## src/rtl/any1_pkg.sv

```systemverilog
// Shared ANY-1 memory-unit definitions: load size codes, load-size decode
// and the load-aligner state encoding.
package any1_pkg;

    localparam int DBW = 256;
    localparam int NB  = DBW / 8;

    localparam logic [2:0] LD_SZ_2B    = 3'd0;
    localparam logic [2:0] LD_SZ_4B    = 3'd1;
    localparam logic [2:0] LD_SZ_8B    = 3'd2;
    localparam logic [2:0] LD_SZ_16B   = 3'd3;
    localparam logic [2:0] LD_SZ_32B   = 3'd4;
    localparam logic [2:0] LD_SZ_ILL   = 3'd5;
    localparam logic [2:0] LD_SZ_16B_A = 3'd6;
    localparam logic [2:0] LD_SZ_16B_B = 3'd7;

    typedef enum logic [1:0] {
        LA_IDLE = 2'd0,
        LA_B0   = 2'd1,
        LA_B1   = 2'd2,
        LA_DONE = 2'd3
    } LdAlignState;

    // Byte count of a load; 0 marks the illegal code. Bit 3 (zero-extend) is ignored.
    function automatic logic [5:0] ld_size(input logic [3:0] func);
        logic [5:0] n;
        case (func[2:0])
            LD_SZ_2B:    n = 6'd2;
            LD_SZ_4B:    n = 6'd4;
            LD_SZ_8B:    n = 6'd8;
            LD_SZ_16B:   n = 6'd16;
            LD_SZ_32B:   n = 6'd32;
            LD_SZ_ILL:   n = 6'd0;
            LD_SZ_16B_A: n = 6'd16;
            LD_SZ_16B_B: n = 6'd16;
            default:     n = 6'd0;
        endcase
        return n;
    endfunction

endpackage

```

## src/rtl/any1_ld_ext.sv

```systemverilog
// Shift the two-beat load buffer down to the addressed byte, truncate to the
// load size, then sign- or zero-extend to the full data bus width.
module any1_ld_ext
    import any1_pkg::*;
(
    input  logic [2*DBW-1:0] lbuf_i,
    input  logic [4:0]       adr_i,
    input  logic [3:0]       func_i,
    output logic [DBW-1:0]   result_o
);

    logic [2*DBW-1:0] shifted;
    logic [5:0]       nbytes;
    logic             sign;

    always_comb begin
        shifted  = lbuf_i >> {adr_i, 3'b000};
        nbytes   = ld_size(func_i);
        result_o = '0;
        sign     = 1'b0;
        // A 32 B load has no byte above the top, so the fill loop never fires.
        if (nbytes != 6'd0) begin
            sign = ~func_i[3] & shifted[{nbytes, 3'b000} - 9'd1];
        end
        for (int b = 0; b < NB; b++) begin
            if (6'(b) < nbytes) begin
                result_o[b*8 +: 8] = shifted[b*8 +: 8];
            end else if (sign) begin
                result_o[b*8 +: 8] = 8'hFF;
            end
        end
    end

endmodule

```

## src/rtl/any1_load_align.sv

```systemverilog
// ANY-1 load-return aligner: accepts a load descriptor, collects one or two
// read beats, and returns the aligned, extended result on a valid/ready port.
module any1_load_align
    import any1_pkg::*;
(
    input  logic           rst_i,
    input  logic           clk_i,
    input  logic           req_i,
    output logic           rdy_o,
    input  logic [3:0]     func_i,
    input  logic [4:0]     adr_i,
    output logic [NB-1:0]  sel_o,
    output logic           beat_o,
    input  logic           ack_i,
    input  logic [DBW-1:0] dat_i,
    output logic [DBW-1:0] res_o,
    output logic           res_v_o,
    input  logic           res_rdy_i,
    output logic           err_o
);

    LdAlignState      state_q, state_d;
    logic [3:0]       func_q, func_d;
    logic [4:0]       adr_q, adr_d;
    logic [2*DBW-1:0] lbuf_q, lbuf_d;
    logic [DBW-1:0]   res_q, res_d;
    logic             err_q, err_d;

    logic [63:0]      mask;
    logic             span;
    logic [2*DBW-1:0] beat_buf;
    logic [DBW-1:0]   ext_res;

    always_comb begin
        mask = ((64'd1 << ld_size(func_q)) - 64'd1) << adr_q;
        span = |mask[63:32];
    end

    // Buffer with the current beat merged in, so the result can be registered on the last ack edge.
    always_comb begin
        beat_buf = lbuf_q;
        if (state_q == LA_B0) begin
            beat_buf[DBW-1:0] = dat_i;
        end else if (state_q == LA_B1) begin
            beat_buf[2*DBW-1:DBW] = dat_i;
        end
    end

    any1_ld_ext u_ext (
        .lbuf_i   (beat_buf),
        .adr_i    (adr_q),
        .func_i   (func_q),
        .result_o (ext_res)
    );

    always_comb begin
        state_d = state_q;
        func_d  = func_q;
        adr_d   = adr_q;
        lbuf_d  = lbuf_q;
        res_d   = res_q;
        err_d   = err_q;
        rdy_o   = 1'b0;
        sel_o   = '0;
        beat_o  = 1'b0;
        res_v_o = 1'b0;
        case (state_q)
            LA_IDLE: begin
                rdy_o = 1'b1;
                if (req_i) begin
                    func_d = func_i;
                    adr_d  = adr_i;
                    if (ld_size(func_i) == 6'd0) begin
                        state_d = LA_DONE;
                        res_d   = '0;
                        err_d   = 1'b1;
                    end else begin
                        state_d = LA_B0;
                    end
                end
            end
            LA_B0: begin
                sel_o = mask[31:0];
                if (ack_i) begin
                    lbuf_d = beat_buf;
                    if (span) begin
                        state_d = LA_B1;
                    end else begin
                        state_d = LA_DONE;
                        res_d   = ext_res;
                        err_d   = 1'b0;
                    end
                end
            end
            LA_B1: begin
                sel_o  = mask[63:32];
                beat_o = 1'b1;
                if (ack_i) begin
                    lbuf_d  = beat_buf;
                    state_d = LA_DONE;
                    res_d   = ext_res;
                    err_d   = 1'b0;
                end
            end
            LA_DONE: begin
                res_v_o = 1'b1;
                if (res_rdy_i) begin
                    state_d = LA_IDLE;
                end
            end
            default: state_d = LA_IDLE;
        endcase
    end

    always_ff @(posedge clk_i or posedge rst_i) begin
        if (rst_i) begin
            state_q <= LA_IDLE;
            func_q  <= '0;
            adr_q   <= '0;
            lbuf_q  <= '0;
            res_q   <= '0;
            err_q   <= 1'b0;
        end else begin
            state_q <= state_d;
            func_q  <= func_d;
            adr_q   <= adr_d;
            lbuf_q  <= lbuf_d;
            res_q   <= res_d;
            err_q   <= err_d;
        end
    end

    assign res_o = res_q;
    assign err_o = err_q;

endmodule

```

## config.mk

```make
export PLATFORM = ihp-sg13g2
export DESIGN_NAME = any1_load_align
export DESIGN_NICKNAME = d
export VERILOG_FILES = /design/src/rtl/any1_pkg.sv /design/src/rtl/any1_ld_ext.sv /design/src/rtl/any1_load_align.sv
export SDC_FILE = /design/constraint.sdc
export NUM_CORES = 2
export LEC_CHECK = 0
export ABC_AREA = 1
export BUFFER_PORTS_ARGS = -buffer_cell sg13g2_buf_2
export CORE_MARGIN = 35
export CORE_UTILIZATION = 56
export CTS_CLUSTER_SIZE = 4
export DETAILED_ROUTE_END_ITERATION = 10
export PLACE_DENSITY = 0.79
export SYNTH_ARGS = -nofsm -noshare
export SYNTH_HDL_FRONTEND = slang
export SYNTH_HIERARCHICAL = 1
export SYNTH_SLANG_ARGS = --single-unit
```

## constraint.sdc

```tcl
create_clock -name clk_i -period 14.1 [get_ports clk_i]
set_input_delay 0 -clock clk_i [delete_from_list [all_inputs] [get_ports clk_i]]
set_output_delay 0 -clock clk_i [all_outputs]
set_load 0.02 [all_outputs]
```

==> metrics.md <==
| Metric | Value |
|---|---|
| Type of origin of the critical path | flop |
| Max-fanout violation count | 1 |
| Rows | 121 |
| Initial antenna violation count | 0 |
| Slew @ Worst Pin | a little under 0.6 ns |
| Inst Count DP | between 10000 and 15000 |
| Clk Latency, worst-skew pair | ~0.45 ns |
| Post-DR wirelength/cell | a little over 40 um |
| Syn Nets | 10200 |
| Worst-case clock skew | 0.0359 ns |
| Initial Util | a little under three fifths |
| Clock transition at path regs | around 0.020 ns |
| Ys Warns | 4 |
| Metal4 wire len | 85200 um |
| GRT Util Overall | 20.5% |
| Failing checks | max-fanout violations |
| Buffers on Ports | between 500 and 600 |
| RSZ-0062 raised after global routing | false |
| Wire length on Metal3 | a little under 200000 um |
| Max-cap check violation count | 0 |
| Nets | roughly 12000 |
| Detailed-route via count | about 85000 |
| Largest buffer count on any clock path | 4 |
| Detailed Route WL | 478000 um |
| Cell chosen for the clock root | buf_16 |
| Mapped Avg Cell Area | 12.1 um2 |
| Crit path DAT | approximately 5.4 ns |
| Vias in the first global route | 76600 |
| CTS H-tree lvls | 5 |
| Dpl ws | about 9.4 ns |
| Die Area | between 200000 and 300000 um2 |
| Post-Syn Instances | 9962 |
| Max Slew Vio Count | 0 |
| CTS buffer count | approximately 240 |
| Fin crit share | approximately 36% |
| Max-slew headroom | between 70% and 80% |
| Drt drc | 0 |
| Worst min path class | in2reg |
| Via density | between 7 and 8 |
| Fmax | about 200 MHz |
| Gr ovfl total | 0 |
| Tap cells | 0 |
| Synth-to-layout area growth | 16.8% |
| Mapped cell area | between 100000 and 150000 um2 |
| DRT iter0 DRCs | about 14000 |
| Setup WS post-layout | roughly 9.0 ns |
| CP Max Fanout | 8 |
| Core footprint | 212000 um2 |
| CP dominant cell by count | buf_1 |
| Outcome | finished, violations left |
| Share of post-route cells with drive strength above 1 | a little under an eighth |
| Crit path largest cell delay | ~0.31 ns |
| Clock Sinks | 772 |
| Clock period minus worst slack | around 5.1 ns |
| Routed Antenna Nets | 0 |
| TNS Setup | 0 ns |
| Resize count post-CTS | 0 |
| WS Path Type | reg2reg |
| Largest net degree at the start of global routing | 17 |
| Routability cong. | between 0.9 and 1 |
| Final cell count without fillers | about 12000 |
| Setup violators final | 0 |
| Drt first pass iters | 9 |
| Critical Path Sink Type | flop |
| Req. time, crit path | around 14 ns |
| DP HPWL | 397000 um |
| WL Metal2 | between 150000 and 200000 um |
| First-pass GRT wire length | 651000 um |
| Die height | between 500 and 600 um |
| CTS tree | built |
| Final Util | between 60% and 70% |
| Antenna fix cells | 0 |
| Die width | 533 um |
| Final Hold Fails | 0 |
| Worst path slowest cell | buf_1 |
| I/O pins | 562 |
==> placed cells by master, fill, tap and decap left out <==
cell	count
a21o_1	18
nor2b_1	258
a21oi_1	733
nor2_1	394
and2_1	10
inv_8	1
nor3_1	6
inv_4	3
nand2b_1	552
inv_2	6
nor2_2	5
dlygate4sd3_1	287
nand3b_1	3
nor2b_2	2
a21oi_2	1
inv_1	742
mux2_1	272
buf_1	1348
nand2_2	545
buf_16	243
xnor2_1	1
a221oi_1	17
nand3_1	768
nand2_1	2206
nor4_1	2
nor3_2	1
buf_2	561
dfrbpq_1	772
o21ai_1	1745
a22oi_1	33
and3_1	2
==> cell type report <==
type                       instances  area [um2]
timing repair buffer            2196       19600
clock buffer                     243       11000
multi-input combinational       7574       67700
fill                           10700       71400
inverter                         752        4130
sequential                       772       37800
==> flip-flops by register name (all words and copies together) (netlist names) <==
signal	cells
lbuf_q	504
res_o	256
adr_q	5
func_q	4
state_q	2
err_o	1
==> what timing repair did <==
item | 4_1_cts | 5_1_grt
endpoints found under the hold margin | 519 | 5
hold buffers | 285 | 2
setup buffers | 0 | 0
==> worst paths after layout <==
check,startpoint,endpoint,slack [ns],cells past startpoint
hold reg to reg,res_o[12],res_o[12],0.28,2
setup / recovery,state_q[0],res_o[130],8.99,31
hold / removal,dat_i[150],lbuf_q[406],0.26,6
max in group asynchronous,rst_i,lbuf_q[364],11.17,13
setup reg to reg,state_q[0],res_o[130],8.99,31
min in group asynchronous,rst_i,lbuf_q[260],0.31,3
==> stage by stage <==
step / area [um2] / hold slack (ns)
finish: 140000 / 0.255
global route: 140000 / 0.0229
CTS: 140000 / 0.0227
detailed placement: 125000 / 0.188
global placement: 125000 / 0.181
floorplan: 120000 / 0.114
==> worst max-delay path: cells and delay by family (launching register included) <==
kind | cells | cell delay [ns]
compound gates | 2 | 0.20
buf+inv | 14 | 2.74
flops | 1 | 0.19
simple gates | 15 | 1.81
==> layer usage <==
layer / vias up / share of wire [%] / track usage (%)
Metal3: 8842 / 41 / 32.2
Metal5: - / 5.7 / 2.62
Metal1: 36200 / - / -
Metal2: 38000 / 35 / 42.0
Metal4: 2138 / 18 / 6.46
Power is left out: the tool's default activity adds up to more than one toggle a clock period on the data nets, which glitch-free logic cannot reach.
